[config.mk]
export PLATFORM = ihp-sg13g2
export DESIGN_NAME = pipeline_hazard_ctrl_flat
export DESIGN_NICKNAME = d
export VERILOG_FILES = /design/src/rtl/pipeline_pkg.sv /design/src/rtl/pipeline_hazard_ctrl_if.sv /design/src/rtl/mdu_stall_counter.sv /design/src/rtl/pipeline_hazard_ctrl.sv /design/src/flat_wrapper.sv
export SDC_FILE = /design/constraint.sdc
export NUM_CORES = 1
export LEC_CHECK = 0
export BUFFER_PORTS_ARGS = -buffer_cell sg13g2_buf_1
export CORE_AREA = 20 20 106 131
export DETAILED_ROUTE_END_ITERATION = 6
export DIE_AREA = 0 0 126 151
export RECOVER_POWER = 100
export SYNTH_ARGS = -nofsm -noshare
export SYNTH_HDL_FRONTEND = slang
export SYNTH_HIERARCHICAL = 1
export SYNTH_SLANG_ARGS = --single-unit
export TNS_END_PERCENT = 30
[constraint.sdc]
create_clock -name Clock -period 1.1 [get_ports Clock]
set_clock_uncertainty 0.15 [all_clocks]
set_input_delay 0.11 -clock Clock [delete_from_list [all_inputs] [get_ports Clock]]
set_output_delay 0.11 -clock Clock [all_outputs]
set_load 0.01 [all_outputs]
[src/rtl/pipeline_pkg.sv]
// Shared types and constants for the pipeline hazard controller.
// State encoding, register-zero constant and counter widths.
package pipeline_pkg;

    typedef enum logic {
        ST_RUN      = 1'b0,
        ST_MDU_WAIT = 1'b1
    } state_e;

    localparam logic [4:0] REG_ZERO    = 5'd0;
    localparam int         STALL_CNT_W = 16;
    localparam int         MDU_CNT_W   = 4;

endpackage

[src/rtl/pipeline_hazard_ctrl_if.sv]
// Bundle of hazard inputs from the datapath and stall/flush controls back to it.
// The datapath side is the master; the hazard controller is the slave.
interface pipeline_hazard_ctrl_if
    import pipeline_pkg::*;
#(
    parameter int REG_W = 5
);

    logic                   IDEX_MemRead;
    logic [REG_W-1:0]       IDEX_Rt;
    logic [REG_W-1:0]       IFID_Rs;
    logic [REG_W-1:0]       IFID_Rt;
    logic                   IFID_UsesRt;
    logic                   BranchTaken;
    logic                   MDU_Start;

    logic                   PCWrite;
    logic                   IFID_WriteEnable;
    logic                   IFID_Flush;
    logic                   IDEX_Flush;
    logic                   MDU_Busy;
    logic [STALL_CNT_W-1:0] StallCycles;

    modport master (
        output IDEX_MemRead, IDEX_Rt, IFID_Rs, IFID_Rt, IFID_UsesRt, BranchTaken, MDU_Start,
        input  PCWrite, IFID_WriteEnable, IFID_Flush, IDEX_Flush, MDU_Busy, StallCycles
    );

    modport slave (
        input  IDEX_MemRead, IDEX_Rt, IFID_Rs, IFID_Rt, IFID_UsesRt, BranchTaken, MDU_Start,
        output PCWrite, IFID_WriteEnable, IFID_Flush, IDEX_Flush, MDU_Busy, StallCycles
    );

endinterface

[src/rtl/mdu_stall_counter.sv]
// Down-counter that times the front-end freeze after a mult/div issues.
// 'last' flags the final stall cycle so the FSM can return to RUN.
module mdu_stall_counter
    import pipeline_pkg::*;
(
    input  logic                 Clock,
    input  logic                 Reset,
    input  logic                 load,
    input  logic [MDU_CNT_W-1:0] value,
    input  logic                 decrement,
    output logic                 last,
    output logic                 busy
);

    logic [MDU_CNT_W-1:0] cnt_q;
    logic [MDU_CNT_W-1:0] cnt_d;

    always_comb begin
        cnt_d = cnt_q;
        if (load) begin
            cnt_d = value;
        end else if (decrement && (cnt_q != '0)) begin
            cnt_d = cnt_q - MDU_CNT_W'(1);
        end
    end

    always_ff @(posedge Clock or posedge Reset) begin
        if (Reset) begin
            cnt_q <= '0;
        end else begin
            cnt_q <= cnt_d;
        end
    end

    assign last = (cnt_q == MDU_CNT_W'(1));
    assign busy = (cnt_q != '0);

endmodule

[src/rtl/pipeline_hazard_ctrl.sv]
// Hazard and stall sequencer: load-use stall, mult/div front-end freeze,
// branch flush of IF/ID, and a saturating stall-cycle counter.
module pipeline_hazard_ctrl
    import pipeline_pkg::*;
#(
    parameter int MDU_LATENCY = 4,
    parameter int REG_W       = 5
) (
    input  logic                   Clock,
    input  logic                   Reset,
    pipeline_hazard_ctrl_if.slave  hz
);

    state_e                 state_q;
    state_e                 state_d;
    logic [STALL_CNT_W-1:0] stall_q;
    logic [STALL_CNT_W-1:0] stall_d;

    logic lu;
    logic mdu_load;
    logic mdu_dec;
    logic mdu_last;
    logic mdu_cnt_busy;
    logic pc_write;
    logic ifid_we;
    logic ifid_flush;
    logic idex_flush;
    logic mdu_busy;

    assign lu = hz.IDEX_MemRead
              & (hz.IDEX_Rt != REG_W'(REG_ZERO))
              & ((hz.IDEX_Rt == hz.IFID_Rs) | (hz.IFID_UsesRt & (hz.IDEX_Rt == hz.IFID_Rt)));

    mdu_stall_counter u_mdu_cnt (
        .Clock     (Clock),
        .Reset     (Reset),
        .load      (mdu_load),
        .value     (MDU_CNT_W'(MDU_LATENCY)),
        .decrement (mdu_dec),
        .last      (mdu_last),
        .busy      (mdu_cnt_busy)
    );

    always_comb begin
        state_d    = state_q;
        pc_write   = 1'b1;
        ifid_we    = 1'b1;
        ifid_flush = 1'b0;
        idex_flush = 1'b0;
        mdu_busy   = 1'b0;
        mdu_load   = 1'b0;
        mdu_dec    = 1'b0;

        case (state_q)
            ST_RUN: begin
                // A load-use stall wins: the ID operands are stale, so branch and MDU decode are ignored.
                if (lu) begin
                    pc_write   = 1'b0;
                    ifid_we    = 1'b0;
                    idex_flush = 1'b1;
                end else begin
                    ifid_flush = hz.BranchTaken;
                    if (hz.MDU_Start && (MDU_LATENCY > 0)) begin
                        state_d  = ST_MDU_WAIT;
                        mdu_load = 1'b1;
                    end
                end
            end
            ST_MDU_WAIT: begin
                pc_write   = 1'b0;
                ifid_we    = 1'b0;
                idex_flush = 1'b1;
                mdu_busy   = 1'b1;
                mdu_dec    = 1'b1;
                // An empty counter here can only mean corruption; leave rather than hang.
                if (mdu_last || !mdu_cnt_busy) begin
                    state_d = ST_RUN;
                end
            end
            default: begin
                state_d = ST_RUN;
            end
        endcase

        if (Reset) begin
            pc_write   = 1'b0;
            ifid_we    = 1'b0;
            ifid_flush = 1'b1;
            idex_flush = 1'b1;
            mdu_busy   = 1'b0;
        end
    end

    always_comb begin
        stall_d = stall_q;
        if (!pc_write && (stall_q != {STALL_CNT_W{1'b1}})) begin
            stall_d = stall_q + STALL_CNT_W'(1);
        end
    end

    always_ff @(posedge Clock or posedge Reset) begin
        if (Reset) begin
            state_q <= ST_RUN;
            stall_q <= '0;
        end else begin
            state_q <= state_d;
            stall_q <= stall_d;
        end
    end

    assign hz.PCWrite          = pc_write;
    assign hz.IFID_WriteEnable = ifid_we;
    assign hz.IFID_Flush       = ifid_flush;
    assign hz.IDEX_Flush       = idex_flush;
    assign hz.MDU_Busy         = mdu_busy;
    assign hz.StallCycles      = stall_q;

endmodule
[src/flat_wrapper.sv]
// flat-port wrapper written by rule: the top's interface ports become plain ports
module pipeline_hazard_ctrl_flat import pipeline_pkg::*;
#(
    parameter int MDU_LATENCY = 4,
    parameter int REG_W       = 5
)
  (Clock, Reset, hz_IDEX_MemRead, hz_IDEX_Rt, hz_IFID_Rs, hz_IFID_Rt, hz_IFID_UsesRt, hz_BranchTaken, hz_MDU_Start, hz_PCWrite, hz_IFID_WriteEnable, hz_IFID_Flush, hz_IDEX_Flush, hz_MDU_Busy, hz_StallCycles);
  pipeline_hazard_ctrl_if #(.REG_W(REG_W)) hz_i ();
  input  logic Clock;
  input  logic Reset;
  input wire logic [$bits(hz_i.IDEX_MemRead)-1:0] hz_IDEX_MemRead;
  input wire logic [$bits(hz_i.IDEX_Rt)-1:0] hz_IDEX_Rt;
  input wire logic [$bits(hz_i.IFID_Rs)-1:0] hz_IFID_Rs;
  input wire logic [$bits(hz_i.IFID_Rt)-1:0] hz_IFID_Rt;
  input wire logic [$bits(hz_i.IFID_UsesRt)-1:0] hz_IFID_UsesRt;
  input wire logic [$bits(hz_i.BranchTaken)-1:0] hz_BranchTaken;
  input wire logic [$bits(hz_i.MDU_Start)-1:0] hz_MDU_Start;
  output wire logic [$bits(hz_i.PCWrite)-1:0] hz_PCWrite;
  output wire logic [$bits(hz_i.IFID_WriteEnable)-1:0] hz_IFID_WriteEnable;
  output wire logic [$bits(hz_i.IFID_Flush)-1:0] hz_IFID_Flush;
  output wire logic [$bits(hz_i.IDEX_Flush)-1:0] hz_IDEX_Flush;
  output wire logic [$bits(hz_i.MDU_Busy)-1:0] hz_MDU_Busy;
  output wire logic [$bits(hz_i.StallCycles)-1:0] hz_StallCycles;
  assign hz_i.IDEX_MemRead = hz_IDEX_MemRead;
  assign hz_i.IDEX_Rt = hz_IDEX_Rt;
  assign hz_i.IFID_Rs = hz_IFID_Rs;
  assign hz_i.IFID_Rt = hz_IFID_Rt;
  assign hz_i.IFID_UsesRt = hz_IFID_UsesRt;
  assign hz_i.BranchTaken = hz_BranchTaken;
  assign hz_i.MDU_Start = hz_MDU_Start;
  assign hz_PCWrite = hz_i.PCWrite;
  assign hz_IFID_WriteEnable = hz_i.IFID_WriteEnable;
  assign hz_IFID_Flush = hz_i.IFID_Flush;
  assign hz_IDEX_Flush = hz_i.IDEX_Flush;
  assign hz_MDU_Busy = hz_i.MDU_Busy;
  assign hz_StallCycles = hz_i.StallCycles;
  pipeline_hazard_ctrl #(.MDU_LATENCY(MDU_LATENCY), .REG_W(REG_W)) u_core (.Clock(Clock), .Reset(Reset), .hz(hz_i));
endmodule
# ---- After elaboration in Yosys (flattened, before gate mapping)
# Cells that the tools add are included.
dict set report op_classes {
  addsub 2
  eq_ne 4
  muxes 18
  n_bitwise 5
  reduce_logical 8
}
# op n
set op_table {}
lappend op_table {{adder 16 x 1 -> 16 bit, second input constant} 1}
lappend op_table {{!= test 16 bit, second input constant} 1}
lappend op_table {{two-way mux 1 bit} 13}
lappend op_table {{equality test 5 bit} 2}
lappend op_table {{two-way mux 4 bit} 2}
lappend op_table {{one-hot mux 1 bit (2 select lines)} 3}
lappend op_table {{nonzero test 5 bit} 1}
lappend op_table {{equality test 4 x 1 -> 1 bit, second input constant} 1}
lappend op_table {{nonzero test 4 bit} 1}
lappend op_table {{subtractor 4 x 1 -> 4 bit, second input constant} 1}
lappend op_table {{AND 1 bit} 3}
lappend op_table {{logical AND 1 bit} 2}
lappend op_table {{zero test 1 bit} 2}
lappend op_table {{nonzero test 2 bit} 1}
lappend op_table {{logical OR 1 bit} 1}
lappend op_table {{inverter 1 bit} 1}
lappend op_table {{OR 1 bit} 1}
dict set report word_totals {
  reg_bits 21
  inputBits 21
  out_inout_bits 21
  word_cells 40
}

# ---- Longest topological paths before layout
# Gate-level depths: netlist (run 1).
dict set report depth {
  word_depth 9
  mapped_depth 9
}

# ---- By module
# Netlist (run 1), hierarchy kept.
# mod instances cells_each area_each_um2
set modules_own_cells {}
lappend modules_own_cells {pipeline_hazard_ctrl 1 101 1836.1}
lappend modules_own_cells {mdu_stall_counter 1 26 417.3}

# ---- Least setup slack after synthesis (run 1)
# Ideal clock, no wire load.
dict set report synth_timing {
  path_kind {flip-flop to flip-flop}
  startpoint {reg u_core.stall_q[1], in the netlist u_core/hz.StallCycles[1]}
  endpoint {reg u_core.stall_q[7], in the netlist u_core/hz.StallCycles[7]}
  arrival_ns 0.985
  required_ns 0.822
  path_slack_ns -0.163
  path_stages_with_launch 8
  path_buffers 1
  synth_period_minus_slack_ns 1.263
  path_cell_list {dfrbpq_1 and4_2 and2_2 and3_2 nand2b_2 buf_4 nand4_1 xnor2_1}
}
dict set report synth_between {
  elab_chain_len 2
  elab_cells_between_ends 3
  classes_between {add/sub (1); eq/ne (1); reduce/logical (1)}
}
# item line_no
set synth_lines {}
lappend synth_lines {{from (decl)} pipeline_hazard_ctrl.sv:16} ;# logic [STALL_CNT_W-1:0] stall_q;
lappend synth_lines {{from (signal assigned)} pipeline_hazard_ctrl.sv:107} ;# stall_q <= stall_d;
lappend synth_lines {{branches (longest 2 deep; another with adder 16 x 1 -> 16 bit)} n/a}
# Several ways; the timed one is not identified.
# A chain may end at the register's enable or synchronous reset.

# ---- Worst setup path after layout (run 1)
# Ends and elaborated chain as after synthesis.

==> flow_summary.ini, run 1 <==
[status]
status = finished, violations left
failing_checks = setup timing

[clock_network]
clk_pin_slew_ns = 0.04
ctsHtreeMaxLevel = 2
post_cts_hold_buffers = 0
cts_made_buffers = 5
worstSkewPairLatency_ns = 0.19
cts_tree = built
cts.path.max_buffers = 2
clock-root-buffer = sg13g2_buf_4
clkSinkCount = 21

[logic_synthesis]
synth_largest_area_cell = sg13g2_dfrbpq_1
netlist_instances = 127
synth_area_um2 = 2250
syn_avg_cell_area_um2 = 17.7
synth_seq_area_share_pct = 45.7
post-synth-top-area-fraction_pct = 45.7
count_of_state_elements_after_synthesis = 21
ys_warn_count = 5
count_of_cell_types_in_the_netlist = 36
synth_top_cells_by_area = sg13g2_dfrbpq_1 (46%), sg13g2_xnor2_1 (9.0%), sg13g2_xor2_1 (5.8%), sg13g2_nand4_1 (4.3%), sg13g2_and2_1 (2.8%)
synthFlopType = sg13g2_dfrbpq_1

[drt]
routedWlPerCell_um = 21.8
drt-initial-drc-count = 59
via_per_inst = 5.24
detailroute.via_count = 1157
drcViolationCount = 0
finalWirelength_um = 4810
antenna_violating_nets_post_route = 0
first_pass_iters = 4

[floorplan]
floorplan.io_pins = 42
die_area_um2 = 19000
placeableCoreArea_um2 = 9040
tapcell.inserted = 0
effective_utilization_at_floorplan_pct = 24.9
die_w_um = 126
num_rows = 28
die_h_um = 151

[setup_path]
worst-r2r-cell-count = 7
r2r-start = u_core/hz.StallCycles[1]$_DFFE_PP0P_
timing.reg2reg.setup_slack_ns = -0.14
worst-path-max-fanout = 8
cp.arrival_ns = 1.15
crit_chain = and4_2 > and2_2 > and3_2 > nand2b_2 > buf_4 > nand4_1 > xnor2_1
cp-end-kind = flop
worst-endpoint-required_ns = 1.01
worstReg2RegEnd = u_core/hz.StallCycles[7]$_DFFE_PP0P_
criticalPathCategory = flop to flop
worst_path_max_delay_cell = sg13g2_dfrbpq_2
cp_slowest_stage_delay_ns = 0.19
crit_start = u_core/hz.StallCycles[1]$_DFFE_PP0P_
start_kind = flop

[finish]
flow.area_growth_from_synthesis_pct = 38.2
final_cell_mix = sg13g2_buf_1 (72), sg13g2_dfrbpq_1 (16), sg13g2_xnor2_1 (14), sg13g2_xor2_1 (9), sg13g2_nand4_1 (9)
footprint_of_the_multi_input_gates_um2 = 1110
antenna-diode-count = 0
instances_no_fill = 221
ff_latch_area_um2 = 1040
fillCellCount = 612
nNetsFinal = 241
final_area_um2 = 3120
finalCoreUtilization_pct = 34.5
final_layout_size_suffix_gt1_share_pct = 17.6
final_common_cell = sg13g2_buf_1

[global_route]
grt_first_pass_wirelength_um = 7540
gr-usage-all-layers_pct = 3.61
initial_antenna_violation_count = 0
first_global_vias = 1155
global_route.overflow_total = 0
grt_start_max_net_pins = 9

[sta]
rsz0062_at_grt = yes
report.final.hold_viol_count = 0
period_needed_ns = 1.24
drv_fanout = 0
achievable-frequency_mhz = 809
tightestPinTransition_ns = 0.225
finalSetupViolCount = 24
max-slew-margin-rel_pct = 91.0
fin_crit_sh_pct = 112
final.setup.worst_slack_ns = -0.136
drv_slew = 0

[min_path]
hold_end = u_core/state_q$_DFF_PP0_
timing.hold.worst.class = primary input to flop
timing.hold.worst.start = hz_MDU_Start
timing.hold.worst_path_depth = 4

[pwr]
power.total_mw = 2.69
p_leak_nw = 384
power_density_over_cell_area_nw_per_um2 = 865
ir_drop_mv = 4.46

[place]
place.gp.congestion = 0.520
numPortBuffers = 41
placedCellCount = 207
detailedPlacementHpwl_um = 3920
postPlaceCellArea_um2 = 2860

[flow_run]
max-cap-violations = 0
through the flow:
step	worst slack, ns	hold WS, ns	TNS (ns)
global placement	-0.250	0.150	-4.54
CTS	-0.148	0.0423	-2.21
floorplan	-0.134	0.0856	-1.91
global route	-0.197	0.0529	-3.74
finish	-0.136	0.0483	-2.28
detailed placement	-0.301	0.156	-5.27
worst max-delay path: cells and delay by family (launching register included):
family | cells | cell delay (ns)
buffers and inverters | 1 | 0.10
XOR/XNOR | 1 | 0.09
flip-flops | 1 | 0.19
AND/OR/NAND/NOR | 5 | 0.57
how the worst max path moves through the flow:
stage | end | cells past startpoint
after floorplan | u_core/hz.StallCycles[7]$_DFFE_PP0P_ | 7
after global placement | u_core/u_mdu_cnt/cnt_q[2]$_DFFE_PP0P_ | 8
after detailed placement | u_core/u_mdu_cnt/cnt_q[1]$_DFFE_PP0P_ | 8
after CTS | u_core/hz.StallCycles[7]$_DFFE_PP0P_ | 7
after global routing | u_core/hz.StallCycles[7]$_DFFE_PP0P_ | 7
final | u_core/hz.StallCycles[7]$_DFFE_PP0P_ | 7
cell type report:
type,instances,area share [%]
clock inverter,3,0.524
tie,4,0.932
inverter,5,1.28
clock buffer,5,2.33
sequential,21,33.3
timing repair buffer,88,26.0
multi-input combinational,95,35.6
layer usage:
metal   wire length, µm  vias to the layer above  track usage (%)
Metal5                0                        -                0
Metal4               41                        0                0
Metal3             1890                        9             5.00
Metal2             2880                      510             10.1
Metal1                -                      638                -
report_power, final:
part           switching [mW]  internal (mW)  total (mW)
Sequential             0.0982           1.36        1.46
Clock                   0.171          0.176       0.347
Combinational           0.415          0.476       0.891
kinds of logic (layout without fill, tap and decap cells):
logic type	count (synthesis)	count (layout)	synth area share, %
and+or+nand+nor	59	59	27.8
xor gates and xnor gates	23	23	14.8
AOI/OAI and AO/OA	12	12	5.15
DFF	21	21	45.7
buffers and inverters	9	101	5.15
other	2	4	0.644
muxes	1	1	0.805
sequential cells by signal (all words and copies together) (netlist names):
| register | count |
|---|---|
| u_core/hz.StallCycles | 16 |
| u_core/state_q | 1 |
| u_core/u_mdu_cnt/cnt_q | 4 |
synthesized netlist by cell type, drive strengths merged, types with 4 or more instances:
cell	instances
nor2	5
o21ai	6
xnor2	14
nor2b	5
nand2b	7
and2	8
nand3	7
nand2	4
inv	5
nand4	9
dfrbpq	21
and4	5
xor2	9
buf	4
timing repair:
item	in CTS	in global routing
pin swaps	22	6
setup endpoints to repair	24	25
setup buffers	4	2
resized for setup	20	4
(Power assumes the default switching activity.)
==> run 2, diff against run 1 <==
CORE_AREA = 18 18 104 129   (was 20 20 106 131)
DIE_AREA = 0 0 122 147   (was 0 0 126 151)
RECOVER_POWER = 25   (was 100)
==> run 2 against run 1 <==
Compared with the run above:
- the run still ends with setup timing unresolved
- sequential power hardly changed
- cell count stayed put
- clock-buffer cell count stayed put
- critical path depth stayed put
- maximum frequency is 0.67% higher
- final area is 2.3% higher
- critical path type unchanged
- critical endpoint is now u_core/hz.StallCycles[2]$_DFFE_PP0P_
- highest routed layer unchanged
==> flow_summary.ini, run 2 (synthesis gave the netlist of run 1 again) <==
[status]
status = finished, violations left
failing_checks = setup timing

[sta]
max-slew-margin-rel_pct = 91.5
final.setup.worst_slack_ns = -0.128
achievable-frequency_mhz = 814
rsz0062_at_grt = yes
report.final.hold_viol_count = 0
drv_slew = 0
drv_fanout = 0
period_needed_ns = 1.23
fin_crit_sh_pct = 112
tightestPinTransition_ns = 0.214
finalSetupViolCount = 22

[drt]
via_per_inst = 5.26
detailroute.via_count = 1163
routedWlPerCell_um = 20.9
drcViolationCount = 0
antenna_violating_nets_post_route = 0
finalWirelength_um = 4630
first_pass_iters = 4
drt-initial-drc-count = 43

[clock_network]
post_cts_hold_buffers = 0
ctsHtreeMaxLevel = 2
cts_made_buffers = 5
clkSinkCount = 21
clock-root-buffer = sg13g2_buf_4
clk_pin_slew_ns = 0.04
worstSkewPairLatency_ns = 0.19
cts_tree = built
cts.path.max_buffers = 2

[pwr]
sequentialPowerShare_pct = 53.7
clock_power_share_pct = 12.7
p_sw_share_pct = 24.9
power_density_over_cell_area_nw_per_um2 = 847
net-switching-power_mw = 0.673
p_int_mw = 2.03
ir_drop_mv = 3.84
power.combinational.fraction_pct = 33.6
p_leak_nw = 406

[setup_path]
worst-r2r-cell-count = 7
start_kind = flop
worstReg2RegEnd = u_core/hz.StallCycles[2]$_DFFE_PP0P_
worst-endpoint-required_ns = 1.01
criticalPathCategory = flop to flop
worst-path-max-fanout = 5
cp-end-kind = flop
cp.arrival_ns = 1.14
crit_start = u_core/hz.StallCycles[0]$_DFFE_PP0P_
timing.reg2reg.setup_slack_ns = -0.13
timing.critical_path.to = u_core/hz.StallCycles[2]$_DFFE_PP0P_
r2r-start = u_core/hz.StallCycles[0]$_DFFE_PP0P_

[finish]
nNetsFinal = 241
ff_latch_area_um2 = 1040
footprint_of_the_multi_input_gates_um2 = 1100
final_area_um2 = 3190
final_common_cell = sg13g2_buf_1
antenna-diode-count = 0
flow.area_growth_from_synthesis_pct = 41.5
largest_reg_flops = 16
final_cell_mix = sg13g2_buf_1 (68), sg13g2_dfrbpq_1 (16), sg13g2_xnor2_1 (14), sg13g2_buf_2 (11)
fillCellCount = 610
final_layout_size_suffix_gt1_share_pct = 19.0

[global_route]
gr-usage-all-layers_pct = 3.74
first_global_vias = 1203
grt_start_max_net_pins = 9
initial_antenna_violation_count = 0
global_route.overflow_total = 0
grt_first_pass_wirelength_um = 7520

[min_path]
timing.hold.worst.class = primary input to flop

[place]
numPortBuffers = 41
detailedPlace.worstSlack_ns = -0.280
postPlaceCellArea_um2 = 2780
detailedPlacementHpwl_um = 3680
place.gp.congestion = 0.481

[floorplan]
placeableCoreArea_um2 = 9370
die_h_um = 147
die_w_um = 122
floorplan.io_pins = 42
tapcell.inserted = 0
effective_utilization_at_floorplan_pct = 24.1
num_rows = 29
die_area_um2 = 17900

[flow_run]
max-cap-violations = 0
## run 2: cell types whose count changed in the layout (fill, tap and decap cells not counted)
| cell | change |
|---|---|
| sg13g2_buf_4 | -1 |
| sg13g2_buf_16 | +3 |
| sg13g2_and2_2 | +1 |
| sg13g2_buf_2 | +4 |
| sg13g2_nor3_1 | +1 |
| sg13g2_nor2_1 | +1 |
| sg13g2_and2_1 | -1 |
| sg13g2_buf_8 | -2 |
| sg13g2_buf_1 | -4 |
| sg13g2_nor2_2 | -1 |
| sg13g2_nor3_2 | -1 |
## run 2: area by class of cell
cell class              count  area share, %
tie cells                   4          0.911
clock buffers               5           2.28
inverters                   5           1.25
repair buffers             88           28.0
flip-flops and latches     21           32.6
multi-input cells          95           34.5
clock inverters             3          0.512
## run 2: worst max-delay path, cell delays in order (launching register included)
cell and delay, ns:
sg13g2_dfrbpq_2 0.19, sg13g2_and4_2 0.19, sg13g2_and2_2 0.12, sg13g2_and3_2 0.14, sg13g2_nand2b_2 0.07, sg13g2_buf_2 0.10
sg13g2_nand3_1 0.06, sg13g2_xnor2_1 0.09
## run 2: how the worst min path moves through the flow
stage                                                from                                     to  slack [ns]  depth (start not counted)
finish                                       hz_MDU_Start               u_core/state_q$_DFF_PP0_        0.04                          4
global route                                 hz_MDU_Start               u_core/state_q$_DFF_PP0_        0.06                          4
CTS                                          hz_MDU_Start               u_core/state_q$_DFF_PP0_        0.03                          4
detailed placement  u_core/hz.StallCycles[10]$_DFFE_PP0P_  u_core/hz.StallCycles[10]$_DFFE_PP0P_        0.15                          1
global placement    u_core/hz.StallCycles[10]$_DFFE_PP0P_  u_core/hz.StallCycles[10]$_DFFE_PP0P_        0.15                          1
floorplan                                    hz_MDU_Start               u_core/state_q$_DFF_PP0_        0.09                          2
## run 2: power by group through the flow
stage          clock network (mW)  registers, mW  logic (mW)
6_report                    0.342           1.45       0.908
5_1_grt                     0.386           1.47        1.01
4_1_cts                     0.354           1.45       0.880
3_5_place_dp                    0           1.47       0.813
3_3_place_gp                    0           1.46       0.796
2_1_floorplan                   0           1.52       0.454
## run 2: per-stage QoR
step                      TNS, ns  instances  util, %  power (mW)  hold WS, ns
final                       -1.90        221     34.0        2.70       0.0368
after floorplan             -1.91        129        -        1.97       0.0856
after CTS                   -1.94        213     32.6        2.69       0.0340
after global routing        -3.58        221     34.0        2.87       0.0558
after global placement      -4.79        197     29.6        2.26        0.145
after detailed placement    -5.36        197     29.6        2.28        0.146
## run 2: metal layers
layer | routed length, µm | up-vias | track usage (%) | share of wire, %
Metal4 | 150 | 0 | 0.0764 | 3.2
Metal5 | 0 | - | 0 | 0
Metal2 | 2720 | 502 | 10.3 | 59
Metal3 | 1750 | 24 | 5.10 | 38
Metal1 | - | 637 | - | -
## run 2: timing repair
item                                    4_1_cts  5_1_grt
gates resized for setup                      15       10
endpoints found under the hold margin         0        0
endpoints found under the setup margin       22       24
pin swaps                                    13       11
gates cloned                                  0        0
setup buffers                                 8        9
==> run 3, diff against run 2 <==
SETUP_SLACK_MARGIN = 0.3   (was default)
==> run 3 against run 2 <==
Compared with the run above:
- the flow still finishes with violations (setup timing)
- wire length grew 1.5%
- maximum frequency shrank 0.59%
- first-iteration DRC count shrank 2.3%
- largest cell class unchanged
- highest routed layer unchanged
- total power grew 8.0%
==> flow_summary.ini, run 3 (synthesis gave the netlist of run 1 again) <==
[drt]
finalWirelength_um = 4700
first_pass_iters = 4
detailroute.via_count = 1105
drcViolationCount = 0
drt-initial-drc-count = 42
antenna_violating_nets_post_route = 0
routedWlPerCell_um = 21.5
via_per_inst = 5.07

[pwr]
net-switching-power_mw = 0.705
p_sw_share_pct = 24.2
sequentialPowerShare_pct = 50.1
p_leak_nw = 402
ir_drop_mv = 8.70
clock_power_share_pct = 11.8
power.combinational.fraction_pct = 38.1
power_density_over_cell_area_nw_per_um2 = 867
p_int_mw = 2.21

[floorplan]
tapcell.inserted = 0
die_h_um = 147
placeableCoreArea_um2 = 9370
die_area_um2 = 17900
num_rows = 29
floorplan.io_pins = 42
effective_utilization_at_floorplan_pct = 24.1
die_w_um = 122

[setup_path]
worst-path-max-fanout = 4
worst_path_max_delay_cell = sg13g2_dfrbpq_2
crit_start = u_core/hz.StallCycles[1]$_DFFE_PP0P_
worst-r2r-cell-count = 7
cp.arrival_ns = 1.15
timing.critical_path.max_delay_family = simple AND/OR/NAND/NOR gates
cp_slowest_stage_delay_ns = 0.19
cp-end-kind = flop
criticalPathCategory = flop to flop
timing.reg2reg.setup_slack_ns = -0.14
worstReg2RegEnd = u_core/hz.StallCycles[3]$_DFFE_PP0P_
r2r-start = u_core/hz.StallCycles[1]$_DFFE_PP0P_
start_kind = flop
worst-endpoint-required_ns = 1.02
worst-path-buf-inv = 1
crit_chain = and4_2 > and2_2 > and3_2 > nand2b_2 > buf_2 > nand4_1 > xnor2_1

[clock_network]
cts_made_buffers = 5
clk_pin_slew_ns = 0.04
clock-root-buffer = sg13g2_buf_4
cts.path.max_buffers = 2
ctsHtreeMaxLevel = 2
worstSkewPairLatency_ns = 0.19
clkSinkCount = 21
cts_tree = built

[finish]
antenna-diode-count = 0
final_common_cell = sg13g2_buf_1
final_area_um2 = 3360
flow.area_growth_from_synthesis_pct = 49.1
final_layout_size_suffix_gt1_share_pct = 29.8
nNetsFinal = 238
final_cell_mix = sg13g2_buf_1 (47), sg13g2_buf_8 (20), sg13g2_buf_2 (16), sg13g2_xnor2_1 (14), sg13g2_dfrbpq_1 (12)
instances_no_fill = 218
largest_reg_flops = 16

[global_route]
initial_antenna_violation_count = 0
grt_first_pass_wirelength_um = 7240
first_global_vias = 1133
global_route.overflow_total = 0
gr-usage-all-layers_pct = 3.68
grt_start_max_net_pins = 9

[sta]
max-slew-margin-rel_pct = 91.3
finalSetupViolCount = 20
drv_fanout = 0
achievable-frequency_mhz = 810
sum_neg_setup_slack_ns = -2.05
final.setup.worst_slack_ns = -0.135
fin_crit_sh_pct = 112
tightestPinTransition_ns = 0.218
report.final.hold_viol_count = 0
period_needed_ns = 1.24
drv_slew = 0
rsz0062_at_grt = yes

[flow_run]
max-cap-violations = 0

[min_path]
timing.hold.worst_path_depth = 4
hold_end = u_core/state_q$_DFF_PP0_
timing.hold.worst.start = hz_MDU_Start
timing.hold.worst.class = primary input to flop

[status]
failing_checks = setup timing
status = finished, violations left

[place]
detailedPlacementHpwl_um = 3740
place.gp.congestion = 0.480
numPortBuffers = 41
postPlaceCellArea_um2 = 2800
placedCellCount = 205
==> run 3: cell count changes in the layout (fill, tap and decap cells not counted), moves of 2 or more <==
cell             change
sg13g2_buf_1        -21
sg13g2_buf_16        -2
sg13g2_buf_2         +5
sg13g2_buf_8        +15
sg13g2_dfrbpq_1      -4
sg13g2_dfrbpq_2      +4
==> run 3: how the worst max path moves through the flow <==
stage / to / slack [ns] / cells past startpoint
floorplan: u_core/hz.StallCycles[7]$_DFFE_PP0P_ / -0.13 / 7
global placement: u_core/u_mdu_cnt/cnt_q[1]$_DFFE_PP0P_ / -0.28 / 8
detailed placement: u_core/u_mdu_cnt/cnt_q[1]$_DFFE_PP0P_ / -0.29 / 8
CTS: u_core/hz.StallCycles[8]$_DFFE_PP0P_ / -0.15 / 7
global route: u_core/hz.StallCycles[9]$_DFFE_PP0P_ / -0.21 / 7
finish: u_core/hz.StallCycles[3]$_DFFE_PP0P_ / -0.14 / 7
==> run 3: layout make-up <==
cell class / instances / area (µm²)
Clock inverter: 3 / 16.3
Clock buffer: 5 / 72.6
Tie cell: 4 / 29.0
Fill cell: 597 / 6010
Inverter: 5 / 39.9
Timing Repair Buffer: 85 / 1050
Sequential cell: 21 / 1050
Multi-Input combinational cell: 95 / 1110
==> run 3: timing repair <==
action	in CTS	in global routing
setup endpoints to repair	40	41
gates cloned	0	0
hold buffers	0	0
pin swaps	29	14
gates resized for setup	53	11
setup buffers	3	2
==> run 3: per-layer routing <==
layer   GRT usage, %  vias up  routed length, µm
Metal1             -      633                  -
Metal2          10.7      460               3000
Metal3          4.63       12               1630
Metal4             0        0                 70
Metal5             0        -                  0
==> run 3: per-stage QoR <==
step           util [%]  setup slack, ns  hold slack, ns  power (mW)
6_report           35.9           -0.135          0.0368        2.91
5_1_grt            35.9           -0.211          0.0572        3.08
4_1_cts            34.9           -0.149          0.0401        2.82
3_5_place_dp       29.9           -0.287           0.179        2.25
3_3_place_gp       29.9           -0.277           0.174        2.23
2_1_floorplan         -           -0.134          0.0856        1.97
==> run 3: worst register-to-register path, stage by stage (launching register included) <==
cell             delay [ns]
sg13g2_dfrbpq_2        0.19
sg13g2_and4_2          0.19
sg13g2_and2_2          0.12
sg13g2_and3_2          0.15
sg13g2_nand2b_2        0.07
sg13g2_buf_2           0.10
sg13g2_nand4_1         0.06
sg13g2_xnor2_1         0.08
==> run 3: power groups by stage <==
| stage | clock network, mW | logic (mW) | registers [mW] |
|---|---|---|---|
| 6_report | 0.345 | 1.11 | 1.46 |
| 5_1_grt | 0.398 | 1.21 | 1.48 |
| 4_1_cts | 0.359 | 1.00 | 1.45 |
| 3_5_place_dp | 0 | 0.792 | 1.46 |
| 3_3_place_gp | 0 | 0.781 | 1.45 |
| 2_1_floorplan | 0 | 0.454 | 1.52 |
